<file path="src/rtl/cache_pkg.sv">
// Shared cache constants and the fill-engine state encoding, reused by the
// cache RAM and the read-side tag logic.
package cache_pkg;

    localparam int LINE_WORDS    = 32;
    localparam int OFFSET_BITS   = 5;
    localparam int NUM_BANKS     = 4;
    localparam int BANK_SEL_BITS = 2;

    localparam logic [OFFSET_BITS-1:0] LAST_OFFSET = OFFSET_BITS'(LINE_WORDS - 1);

    typedef enum logic [1:0] {
        FILL_IDLE  = 2'd0,
        FILL_FETCH = 2'd1,
        FILL_FLUSH = 2'd2,
        FILL_DONE  = 2'd3
    } fill_state_e;

endpackage

</file>
<file path="src/rtl/cache_fill_ctrl_if.sv">
// External SRAM read handshake plus cache RAM bank write port, as seen by the
// line-fill engine (master) and by the SRAM/RAM side (slave).
interface cache_fill_ctrl_if
    import cache_pkg::*;
#(
    parameter int data_width       = 8,
    parameter int ext_address_bits = 19
);

    logic                        sram_rd_o;
    logic [ext_address_bits-1:0] sram_addr_o;
    logic [data_width-1:0]       sram_data_i;
    logic                        sram_ack_i;

    logic [BANK_SEL_BITS-1:0]    bank_select_o;
    logic                        bank_enable_o;
    logic [OFFSET_BITS-1:0]      write_address_o;
    logic [data_width-1:0]       write_data_o;

    modport master (
        output sram_rd_o, sram_addr_o,
        input  sram_data_i, sram_ack_i,
        output bank_select_o, bank_enable_o, write_address_o, write_data_o
    );

    modport slave (
        input  sram_rd_o, sram_addr_o,
        output sram_data_i, sram_ack_i,
        input  bank_select_o, bank_enable_o, write_address_o, write_data_o
    );

endinterface

</file>
<file path="src/rtl/cache_fill_ctrl.sv">
// Line-fill engine: fetches one 32-word line from external SRAM and writes it
// into the selected cache bank, tracking per-bank line validity.
module cache_fill_ctrl
    import cache_pkg::*;
#(
    parameter int data_width       = 8,
    parameter int ext_address_bits = 19
) (
    input  logic                                  clk_i,
    input  logic                                  reset_i,
    input  logic                                  fill_req_i,
    input  logic [ext_address_bits-OFFSET_BITS-1:0] fill_line_i,
    input  logic [BANK_SEL_BITS-1:0]              fill_bank_i,
    output logic                                  fill_ready_o,
    output logic                                  fill_done_o,
    output logic [NUM_BANKS-1:0]                  bank_valid_o,
    cache_fill_ctrl_if.master                     bus
);

    localparam int LINE_BITS = ext_address_bits - OFFSET_BITS;

    fill_state_e              state_q, state_d;
    logic                     sram_rd;
    logic                     accept, beat;

    logic [LINE_BITS-1:0]     line_q;
    logic [OFFSET_BITS-1:0]   offset_q;
    logic [BANK_SEL_BITS-1:0] bank_q;
    logic                     pending_q;
    logic [OFFSET_BITS-1:0]   waddr_q;
    logic [data_width-1:0]    wdata_q;
    logic [NUM_BANKS-1:0]     valid_q;

    assign accept = fill_req_i & fill_ready_o;
    assign beat   = sram_rd & bus.sram_ack_i;

    // NOTE: sequential state uses non-blocking assignments so every register
    // samples pre-edge values regardless of statement order.
    always_ff @(posedge clk_i or negedge reset_i) begin
        if (!reset_i) state_q <= FILL_IDLE;
        else          state_q <= state_d;
    end

    // NOTE: every output of this block gets a default first, so no path can
    // leave a signal unassigned and infer a latch.
    always_comb begin
        state_d      = state_q;
        fill_ready_o = 1'b0;
        fill_done_o  = 1'b0;
        sram_rd      = 1'b0;
        unique case (state_q)
            FILL_IDLE: begin
                fill_ready_o = 1'b1;
                if (fill_req_i) state_d = FILL_FETCH;
            end
            FILL_FETCH: begin
                sram_rd = 1'b1;
                if (bus.sram_ack_i && offset_q == LAST_OFFSET) state_d = FILL_FLUSH;
            end
            FILL_FLUSH: state_d = FILL_DONE;
            FILL_DONE: begin
                fill_done_o = 1'b1;
                state_d     = FILL_IDLE;
            end
            default: state_d = FILL_IDLE;
        endcase
    end

    always_ff @(posedge clk_i or negedge reset_i) begin
        if (!reset_i) begin
            line_q    <= '0;
            offset_q  <= '0;
            bank_q    <= '0;
            pending_q <= 1'b0;
            waddr_q   <= '0;
            wdata_q   <= '0;
            valid_q   <= '0;
        end else begin
            pending_q <= beat;
            if (accept) begin
                line_q               <= fill_line_i;
                bank_q               <= fill_bank_i;
                offset_q             <= '0;
                valid_q[fill_bank_i] <= 1'b0;
            end
            if (beat) begin
                waddr_q <= offset_q;
                wdata_q <= bus.sram_data_i;
                if (offset_q != LAST_OFFSET) offset_q <= offset_q + 1'b1;
            end
            // Set on the FLUSH->DONE edge so the flag rises together with fill_done_o.
            if (state_q == FILL_FLUSH) valid_q[bank_q] <= 1'b1;
        end
    end

    assign bus.sram_rd_o       = sram_rd;
    assign bus.sram_addr_o     = {line_q, offset_q};
    assign bus.bank_select_o   = bank_q;
    assign bus.bank_enable_o   = pending_q;
    assign bus.write_address_o = waddr_q;
    assign bus.write_data_o    = wdata_q;
    assign bank_valid_o        = valid_q;

endmodule

</file>
<file path="src/flat_wrapper.sv">
// flat-port wrapper written by rule: the top's interface ports become plain ports
module cache_fill_ctrl_flat import cache_pkg::*;
#(
    parameter int data_width       = 8,
    parameter int ext_address_bits = 19
)
  (clk_i, reset_i, fill_req_i, fill_line_i, fill_bank_i, fill_ready_o, fill_done_o, bank_valid_o, bus_sram_rd_o, bus_sram_addr_o, bus_sram_data_i, bus_sram_ack_i, bus_bank_select_o, bus_bank_enable_o, bus_write_address_o, bus_write_data_o);
  cache_fill_ctrl_if #(.data_width(data_width), .ext_address_bits(ext_address_bits)) bus_i ();
  input  logic clk_i;
  input  logic reset_i;
  input  logic fill_req_i;
  input  logic [ext_address_bits-OFFSET_BITS-1:0] fill_line_i;
  input  logic [BANK_SEL_BITS-1:0] fill_bank_i;
  output logic fill_ready_o;
  output logic fill_done_o;
  output logic [NUM_BANKS-1:0] bank_valid_o;
  output wire logic [$bits(bus_i.sram_rd_o)-1:0] bus_sram_rd_o;
  output wire logic [$bits(bus_i.sram_addr_o)-1:0] bus_sram_addr_o;
  input wire logic [$bits(bus_i.sram_data_i)-1:0] bus_sram_data_i;
  input wire logic [$bits(bus_i.sram_ack_i)-1:0] bus_sram_ack_i;
  output wire logic [$bits(bus_i.bank_select_o)-1:0] bus_bank_select_o;
  output wire logic [$bits(bus_i.bank_enable_o)-1:0] bus_bank_enable_o;
  output wire logic [$bits(bus_i.write_address_o)-1:0] bus_write_address_o;
  output wire logic [$bits(bus_i.write_data_o)-1:0] bus_write_data_o;
  assign bus_sram_rd_o = bus_i.sram_rd_o;
  assign bus_sram_addr_o = bus_i.sram_addr_o;
  assign bus_i.sram_data_i = bus_sram_data_i;
  assign bus_i.sram_ack_i = bus_sram_ack_i;
  assign bus_bank_select_o = bus_i.bank_select_o;
  assign bus_bank_enable_o = bus_i.bank_enable_o;
  assign bus_write_address_o = bus_i.write_address_o;
  assign bus_write_data_o = bus_i.write_data_o;
  cache_fill_ctrl #(.data_width(data_width), .ext_address_bits(ext_address_bits)) u_core (.clk_i(clk_i), .reset_i(reset_i), .fill_req_i(fill_req_i), .fill_line_i(fill_line_i), .fill_bank_i(fill_bank_i), .fill_ready_o(fill_ready_o), .fill_done_o(fill_done_o), .bank_valid_o(bank_valid_o), .bus(bus_i));
endmodule
</file>
<file path="config.mk">
export PLATFORM = ihp-sg13g2
export DESIGN_NAME = cache_fill_ctrl_flat
export DESIGN_NICKNAME = d
export VERILOG_FILES = /design/src/rtl/cache_pkg.sv /design/src/rtl/cache_fill_ctrl_if.sv /design/src/rtl/cache_fill_ctrl.sv /design/src/flat_wrapper.sv
export SDC_FILE = /design/constraint.sdc
export NUM_CORES = 1
export LEC_CHECK = 0
export ABC_CLOCK_PERIOD_IN_PS = 1000
export BUFFER_PORTS_ARGS = -buffer_cell sg13g2_buf_2
export CAP_MARGIN = 20
export CORE_MARGIN = 17
export CORE_UTILIZATION = 49
export DETAILED_ROUTE_END_ITERATION = 8
export PLACE_DENSITY = 0.91
export SYNTH_ARGS = -nofsm -noshare
export SYNTH_HDL_FRONTEND = slang
export SYNTH_SLANG_ARGS = --single-unit
</file>
<file path="constraint.sdc">
create_clock -name clk_i -period 1 [get_ports clk_i]
set_input_delay 0 -clock clk_i [delete_from_list [all_inputs] [get_ports clk_i]]
set_output_delay 0 -clock clk_i [all_outputs]
set_load 0.02 [all_outputs]
</file>
==> run metrics, run 1 <==
status=finished, final reports clean; Leak=139.8 nW; share of cells above drive strength 1=34.82%; final setup fails=0; First-pass DRT Iterations=4; fin crit share=92.62%; Synth Cell Area=0.003028 mm²; full die area=0.01268 mm²; Pwr per Cell Area=1412 mW/mm²; CP Data Arrival Time=1030 ps; max-fanout violation count=0; CTS tree=built; Post-DP HPWL=4.734 mm; I/O Pins=70; worst reg-to-reg path cell count=4; Die W=112.6 µm; ant diodes=0; grt total ovfl=0; WP data required=1100 ps; pin slew with the least headroom to its limit=233.2 ps; Num CTS Buffers=9; maxcap violations=0; Slew headroom=90.70%; Synth Area per Inst=24.03 µm²; Final Skew=5.444 ps; # fillers=238; Starting Density=51.20%; pre-CTS setup slack=17.00 ps; first-pass GRT wire length=10.07 mm; min-delay worst type=in2reg; Area growth, synth to finish=42.06%; Final Max Tran Viols=0; worst setup slack after layout=73.84 ps; post-route ant nets=0; PortBufs=69; Rows=20; worst hold stages=3; H-tree levels=3; core area=0.005915 mm²; DRC violations left=0; Final #Nets=270; CP endpoint kind=flop; worst-path fanout max=8; total track usage=7.458%; RePlAce Congestion=0.5115; critical path launch point type=flop; Synth Net Count=154; Vias per Instance=5.425; Worst-path clk slew=40 ps; synthesized instance count=126; vias in the first global route=1476; die span in y=112.6 µm; routed via count=1340; largest net degree at the start of global routing=9; CTS Sinks=41; final hold violation count=0; worst ir drop on vdd=12.83 mV; Setup CP Type=reg2reg; yosys warns=1; Seq/Total Area, Yosys=66.33%; Reg2Reg Launch Point=u_core.state_q[1]; drt wl/cell=26.74 µm; initial antenna violation count=0; f_max=1080 MHz; total negative slack=0 ps; RSZ-0062 raised after global routing=false; Hold Startpoint=fill_bank_i[0]; Tap Cells=0; Clock Root Buffer=buf_4; Clock Tree Buf Depth=2; total routed wirelength=6.606 mm; crit path time final=926.2 ps; Clk Latency, worst-skew pair=220 ps; Seq cells post-synth=41; worst setup path start=u_core.state_q[1]; distinct cell type count after synthesis=20; initial DRC count=104
## final timing paths
| check | endpoint | slack (ps) |
|---|---|---|
| setup / recovery | u_core.bus.write_data_o[1] | 70 |
| hold / removal | u_core.bank_valid_o[2] | 7 |
| setup reg to reg | u_core.bus.write_data_o[1] | 70 |
| hold reg to reg | u_core.bus.write_address_o[3] | 300 |
| max in group asynchronous | u_core.line_q[10] | 330 |
| min in group asynchronous | u_core.offset_q[3] | 370 |
## layout by cell type (no fill, tap or decap), drive strengths merged
master       count
buf             93
dfrbpq          41
mux2            25
dlygate4sd3     25
inv             15
o21ai           13
nand2            6
nor2             5
a21o             3
nand3            3
or2              3
and2             2
nand3b           2
nand2b           2
a22oi            2
nor2b            2
a221oi           2
nor3             2
nand4            1
## final cells by class
cell class                 count  area [µm²]  share of cell area (%)
multi-input combinational     73       918.1                   21.34
timing repair buffer         109        1161                   26.99
inverter                       8       43.55                   1.012
sequential                    41        2010                   46.73
clock buffer                   9       130.6                   3.037
clock inverter                 7       38.10                  0.8857
## synth_stat cells
cell type	count	area, µm²
nor3_2	1	16.33
nand2b_1	2	18.14
or2_1	3	27.22
dfrbpq_1	41	2009
nor2b_1	2	18.14
and2_1	2	18.14
a21o_1	3	38.10
o21ai_1	13	117.9
nand4_1	1	10.89
nor2_2	2	21.77
nand2_1	6	43.55
buf_4	4	58.06
a221oi_1	2	29.03
mux2_1	25	453.6
nor2_1	3	21.77
nor3_1	1	9.072
a22oi_1	2	21.70
nand3b_1	2	25.40
inv_1	8	43.55
nand3_1	3	27.22
## sequential cells by signal, indices dropped and copies added, names as in the netlist
name / count
u_core.bus.write_data_o: 8
u_core.state_q: 2
u_core.line_q: 14
u_core.offset_q: 5
u_core.bus.write_address_o: 5
u_core.bus.bank_select_o: 2
u_core.bus.bank_enable_o: 1
u_core.bank_valid_o: 4
## stage by stage
| step | hold WS [ps] | cell area [µm²] | total power [W] | instances | utilization (%) |
|---|---|---|---|---|---|
| floorplan | 83.38 | 3028 | 0.004479 | 126 | - |
| finish | 7.451 | 4302 | 0.006075 | 247 | 72.73 |
| global route | 14.71 | 4302 | 0.006359 | 247 | 72.73 |
| detailed placement | 193.1 | 3716 | 0.005278 | 206 | 62.82 |
| CTS | 1.225 | 4277 | 0.006049 | 246 | 72.30 |
| global placement | 186.5 | 3716 | 0.005212 | 206 | 62.82 |
## report_power, final
part	switching, W	internal [W]
Sequential	0.000289	0.00315
Clock	0.000370	0.000352
Combinational	0.00100	0.000914
## cells by family after synthesis
family	synth area share, %
flip-flops	66.33
multiplexers	14.98
AND/OR/NAND/NOR	8.508
buffers and inverters	3.355
AO/OA/AOI/OAI	6.828
## routing by layer
| metal | share of wire [%] | track usage [%] | routed length (µm) | vias to the layer above |
|---|---|---|---|---|
| Metal1 | - | - | - | 713 |
| Metal2 | 59 | 20.28 | 3891 | 611 |
| Metal3 | 39 | 10.72 | 2597 | 16 |
| Metal4 | 1.8 | 0 | 116 | 0 |
| Metal5 | 0 | 0 | 0 | - |
## worst max-delay path: stages, from the launching register on
cell      delay [ps]
dfrbpq_1         230
nand3b_1         110
buf_4            120
buf_2            150
mux2_1           190
## timing repair
item                       CTS  global route
hold endpoints to repair    24             1
gates resized for setup      0             3
setup buffers                0             0
setup endpoints to repair    0            13
hold buffers                24             1
(Power assumes the default switching activity.)
==> run 2, diff against run 1 <==
--- a/config.mk
+++ b/config.mk
@@ -5,7 +5,6 @@
 export SDC_FILE = /design/constraint.sdc
 export NUM_CORES = 1
 export LEC_CHECK = 0
-export ABC_CLOCK_PERIOD_IN_PS = 1000
 export BUFFER_PORTS_ARGS = -buffer_cell sg13g2_buf_2
 export CAP_MARGIN = 20
 export CORE_MARGIN = 17
==> constraint.sdc (replaced) <==
create_clock -name clk_i -period 0.97 [get_ports clk_i]
set_input_delay 0 -clock clk_i [delete_from_list [all_inputs] [get_ports clk_i]]
set_output_delay 0 -clock clk_i [all_outputs]
set_load 0.02 [all_outputs]
==> run 2 against run 1 <==
Net effect:
- setup slack got worse by 12 ps
- non-clock buffer count rose by 1
- highest routed layer unchanged
- critical path type unchanged
- flip-flop and latch count unchanged
- largest cell class unchanged
- global-route usage up 0.47 points
- count of clock-buffer cells in the layout did not move
- largest power group unchanged
- total power up 3.8%
==> run metrics, run 2 (synthesis results as in run 1) <==
Worst-path clk slew=40 ps (about the same); Top delay family on crit path=simple AND/OR/NAND/NOR gates; final hold violation count=0 (unchanged); grt total ovfl=0 (unchanged); CP endpoint kind=flop; max-fanout violation count=0 (unchanged); Leak=142.2 nW (+1.7%); final setup fails=0 (unchanged); maxcap violations=0 (unchanged); worst ir drop on vdd=16.03 mV (+25%); total routed wirelength=6.966 mm (+5.4%); critical path launch point type=flop; Num CTS Buffers=9 (unchanged); core area=0.005915 mm² (unchanged); crit path buf inv count=1 (-1); ant diodes=0 (unchanged); most common cell after layout, fill and taps aside=buf_2; initial antenna violation count=0 (unchanged); fin cells=248 (+0.40%); drt wl/cell=28.09 µm (+5.0%); RePlAce Congestion=0.5132 (+0.33%); clock share of power=11.7% (-0.2 points); pre-CTS setup slack=-14.20 ps (-31.20 ps); CTS tree=built; DP Area=0.003712 mm² (about the same); First-pass DRT Iterations=4 (unchanged); Clock Root Buffer=buf_4; Comb pwr share=31.9% (+0.4 points); Cells after DPL=205 (-0.49%); pin slew with the least headroom to its limit=225.7 ps (-7.496 ps); crit path time final=908.7 ps (-17.51 ps); worst setup slack after layout=61.35 ps (-12.49 ps); Internal Power=0.004579 W (+3.7%); RSZ-0062 raised after global routing=false; Tap Cells=0 (unchanged); CP Data Arrival Time=1010 ps (-20 ps); Rows=20 (unchanged); Area growth, synth to finish=42.96%; Biggest register=u_core.line_q; Setup CP Type=reg2reg; slowest CP cell=dfrbpq_2; CTS Sinks=41 (unchanged); min-delay worst type=in2reg; Clock Tree Buf Depth=2 (unchanged); Slew headroom=91.00% (+0.30 points); post-route ant nets=0 (unchanged); WP data required=1070 ps (-30 ps); sequential group share of total power=56.4% (-0.2 points); most frequent cells in the layout=buf_2 (74), dfrbpq_1 (37), mux2_1 (25), dlygate4sd3_1 (25), inv_1 (15); Final Max Tran Viols=0 (unchanged); Design Area, Final=0.004329 mm² (+0.63%); I/O Pins=70 (unchanged); Final #Nets=271 (+0.37%); die span in y=112.6 µm (unchanged); first-pass GRT wire length=10.61 mm (+5.3%); largest net degree at the start of global routing=9 (unchanged); Critical Path, Cell by Cell=nand3b_1, buf_4, or2_1, nor3_2, a21o_1; Final Skew=3.738 ps (-1.706 ps); max FFs per register=14 (unchanged); worst-path fanout max=8 (unchanged); Clk Latency, worst-skew pair=220 ps (about the same); PortBufs=69 (unchanged); Starting Density=51.20% (unchanged); Die W=112.6 µm (unchanged); # fillers=221 (-7.1%); DRC violations left=0 (unchanged); Hold WS=19.31 ps (+11.86 ps); Max stage delay on crit path=210 ps (-20 ps); full die area=0.01268 mm² (unchanged); total track usage=7.928% (+0.47 points); f_max=1101 MHz (+1.9%); Sw Pwr=0.001725 W (+3.9%); fin crit share=93.68% (+1.1 points); Post-DP HPWL=4.843 mm (+2.3%); Vias per Instance=5.722 (+5.5%); H-tree levels=3 (unchanged); Sw Share=27.37% (+0.042 points); status=finished, final reports clean; share of cells above drive strength 1=37.90% (+3.1 points); vias in the first global route=1433 (-2.9%); Pwr per Cell Area=1456 mW/mm² (+3.1%); routed via count=1419 (+5.9%); initial DRC count=154 (+48%); overall power=0.006304 W (+3.8%)
-- run 2: final cells by class --
cell class	count	area (µm²)	area share, %
inverter	8	43.55	1.006
clock inverter	7	38.10	0.8801
timing repair buffer	110	1181	27.28
sequential	41	2016	46.56
multi-input combinational	73	919.9	21.25
clock buffer	9	130.6	3.018
-- run 2: tightest hold or removal path, stage by stage --
cell	delay [ps]
buf_2	60
o21ai_1	70
o21ai_1	40
-- run 2: path summary, 6_finish.rpt --
check                                         startpoint                       endpoint  slack (ps)  cells after the start
max                                    u_core.state_q[1]             u_core.offset_q[4]          60                      5
min                                       fill_bank_i[0]         u_core.bank_valid_o[2]          20                      3
max reg2reg                            u_core.state_q[1]             u_core.offset_q[4]          60                      5
min reg2reg                u_core.bus.write_address_o[3]  u_core.bus.write_address_o[3]         310                      2
max in group asynchronous                        reset_i              u_core.line_q[10]         230                      4
min in group asynchronous                        reset_i             u_core.offset_q[1]         380                      2
-- run 2: through the flow --
stage	util [%]	setup TNS (ps)
final	73.19	0
after detailed placement	62.76	-75.14
after global routing	73.19	0
after global placement	62.76	0
after CTS	72.64	0
after floorplan	-	0
-- run 2: layer usage --
metal	routed length (µm)	vias to the layer above	global-route usage (%)	share of wire [%]
Metal2	3960	660	21.84	57
Metal4	234	0	0	3.4
Metal3	2771	51	11.18	40
Metal1	-	708	-	-
Metal5	0	-	0	0
-- run 2: repair_timing --
item	4_1_cts	5_1_grt
endpoints found under the hold margin	27	0
gates resized for setup	2	8
pin swaps	0	1
cloned	0	0
setup buffers	0	2
hold buffers	25	0
setup endpoints to repair	8	19
-- run 2: power by group through the flow --
stage	Clock (W)	Sequential (W)	Combinational, W
finish	0.000739	0.00356	0.00201
global placement	0	0.00353	0.00184
floorplan	0	0.00390	0.000719
global route	0.000824	0.00362	0.00217
detailed placement	0	0.00356	0.00188
CTS	0.000746	0.00353	0.00197
==> run 3, diff against run 2 <==
--- a/config.mk
+++ b/config.mk
@@ -11,6 +11,7 @@
 export CORE_UTILIZATION = 49
 export DETAILED_ROUTE_END_ITERATION = 8
 export PLACE_DENSITY = 0.91
+export REMOVE_ABC_BUFFERS = 1
 export SYNTH_ARGS = -nofsm -noshare
 export SYNTH_HDL_FRONTEND = slang
 export SYNTH_SLANG_ARGS = --single-unit
==> run 3 against run 2 <==
Net effect:
- clock power increased by 3.4%
- critical endpoint is now u_core.bank_valid_o[0]
- wire length decreased by 0.13%
- cell count increased by 1.2%
- sequential share of layout area decreased by 0.52 points
- clock skew increased by 1.0 ps
- final area increased by 0.75%
==> run metrics, run 3 (synthesis results as in run 1) <==
fin crit share=91.95% (-1.7 points); max FFs per register=14 (unchanged); I/O Pins=70 (unchanged); RePlAce Congestion=0.4971 (-3.1%); CP endpoint kind=flop; full die area=0.01268 mm² (unchanged); most frequent cells in the layout=buf_2 (73), dfrbpq_1 (41), dlygate4sd3_1 (26); Rows=20 (unchanged); status=finished, final reports clean; die span in y=112.6 µm (unchanged); Sw Share=27.53% (+0.17 points); Clock Root Buffer=buf_4; pin slew with the least headroom to its limit=233.2 ps (+7.456 ps); total track usage=7.672% (-0.26 points); CP Data Arrival Time=1010 ps (about the same); maxcap violations=0 (unchanged); routed via count=1369 (-3.5%); total negative slack=0 ps (unchanged); Final Max Tran Viols=0 (unchanged); vias in the first global route=1478 (+3.1%); fin cells=251 (+1.2%); sequential group share of total power=56.1% (-0.3 points); most common cell after layout, fill and taps aside=buf_2; Hold Startpoint=bus_sram_ack_i; critical path launch point type=flop; RR Endpoint=u_core.bank_valid_o[0]; CTS tree=built; final setup fails=0 (unchanged); Hold WS=47.04 ps (+27.73 ps); Internal Power=0.004572 W (-0.15%); worst reg-to-reg path cell count=5 (unchanged); Die W=112.6 µm (unchanged); crit path time final=891.9 ps (-16.77 ps); DRC violations left=0 (unchanged); total routed wirelength=6.957 mm (-0.13%); RSZ-0062 raised after global routing=false; Final Skew=4.738 ps (+0.9994 ps); min-delay worst type=in2reg; core area=0.005915 mm² (unchanged); grt total ovfl=0 (unchanged); Setup CP Type=reg2reg; initial DRC count=65 (-58%); drt wl/cell=27.72 µm (-1.3%); Starting Density=51.20% (unchanged); Slew headroom=90.70% (-0.30 points); Max stage delay on crit path=230 ps (+20 ps); CTS Sinks=41 (unchanged); max-fanout violation count=0 (unchanged); PortBufs=69 (unchanged); Tap Cells=0 (unchanged); H-tree levels=3 (unchanged); slowest CP cell=dfrbpq_1; Cells after DPL=208 (+1.5%); f_max=1121 MHz (+1.9%); Post-DP HPWL=4.703 mm (-2.9%); Leak=139.6 nW (-1.8%); Worst-path clk slew=40 ps (about the same); ant diodes=0 (unchanged); worst hold stages=4 (+1); post-route ant nets=0 (unchanged); Num CTS Buffers=9 (unchanged); Critical Path, Cell by Cell=nor2_2, buf_1, and2_1, nand3b_1, a21o_1; Comb pwr share=31.8% (about the same); Design Area, Final=0.004362 mm² (+0.75%); clock share of power=12.1% (+0.4 points); Worst R2R Setup Slack=80 ps (+20 ps); Final #Nets=274 (+1.1%); Biggest register=u_core.line_q; worst-path fanout max=6 (-2); largest net degree at the start of global routing=9 (unchanged); WP data required=1090 ps (+20 ps); Pwr per Cell Area=1447 mW/mm² (-0.66%); first-pass GRT wire length=10.17 mm (-4.1%); First-pass DRT Iterations=4 (unchanged); utilization after layout=73.74% (+0.55 points); Area growth, synth to finish=44.04%; DP Area=0.003750 mm² (+1.0%); initial antenna violation count=0 (unchanged); worst ir drop on vdd=12.22 mV (-24%); Clk Latency, worst-skew pair=230 ps (about the same); Clock Tree Buf Depth=2 (unchanged); Sw Pwr=0.001737 W (+0.70%); share of cells above drive strength 1=35.46% (-2.4 points); final hold violation count=0 (unchanged); Vias per Instance=5.454 (-4.7%); WHS Endpoint=u_core.state_q[0]; Reg2Reg Launch Point=u_core.state_q[0]
[run 3: layout make-up]
type / instances / area [µm²]
sequential: 41 / 2009
fill: 222 / 1553
timing repair buffer: 113 / 1219
multi-input combinational: 73 / 921.7
clock buffer: 9 / 130.6
inverter: 8 / 43.55
clock inverter: 7 / 38.10
[run 3: timing repair]
item | in CTS | in global routing
resized for setup | 0 | 1
pin swaps | 1 | 0
setup endpoints to repair | 2 | 11
hold buffers | 25 | 1
setup buffers | 1 | 0
endpoints found under the hold margin | 25 | 4
[run 3: stage by stage]
| step | total power (W) | worst slack, ps |
|---|---|---|
| after floorplan | 0.004583 | -313.2 |
| after global placement | 0.005404 | 51.14 |
| after detailed placement | 0.005464 | 21.25 |
| after CTS | 0.006276 | 36.20 |
| after global routing | 0.006597 | 5.524 |
| final | 0.006310 | 78.12 |
[run 3: critical path: cells and delay by family (launching register included)]
family | cells | cell delay, ps
DFF | 1 | 230
and+or+nand+nor | 3 | 300
AOI/OAI and AO/OA | 1 | 120
buffers and inverters | 1 | 120
[run 3: layer usage]
layer	vias up	routed length (µm)	global-route usage, %	share of wire (%)
Metal1	717	-	-	-
Metal2	622	3958	20.85	57
Metal3	30	2749	10.66	40
Metal4	0	250	0.4947	3.6
Metal5	-	0	0	0
[run 3: worst max-delay path by stage]
stage | start | endpoint | slack (ps) | cells after the start
detailed placement | u_core.state_q[0] | u_core.offset_q[4] | 20 | 4
global placement | u_core.state_q[0] | u_core.offset_q[4] | 50 | 4
finish | u_core.state_q[0] | u_core.bank_valid_o[0] | 80 | 5
global route | u_core.state_q[0] | u_core.bank_valid_o[0] | 6 | 5
CTS | u_core.state_q[0] | u_core.line_q[9] | 40 | 4
floorplan | u_core.state_q[1] | u_core.offset_q[4] | -310 | 4
[run 3: power by group through the flow]
| stage | clock [W] | sequential (W) | combinational [W] |
|---|---|---|---|
| final | 0.000764 | 0.00354 | 0.00200 |
| after global routing | 0.000835 | 0.00360 | 0.00216 |
| after CTS | 0.000751 | 0.00353 | 0.00200 |
| after detailed placement | 0 | 0.00356 | 0.00191 |
| after global placement | 0 | 0.00352 | 0.00188 |
| after floorplan | 0 | 0.00390 | 0.000684 |
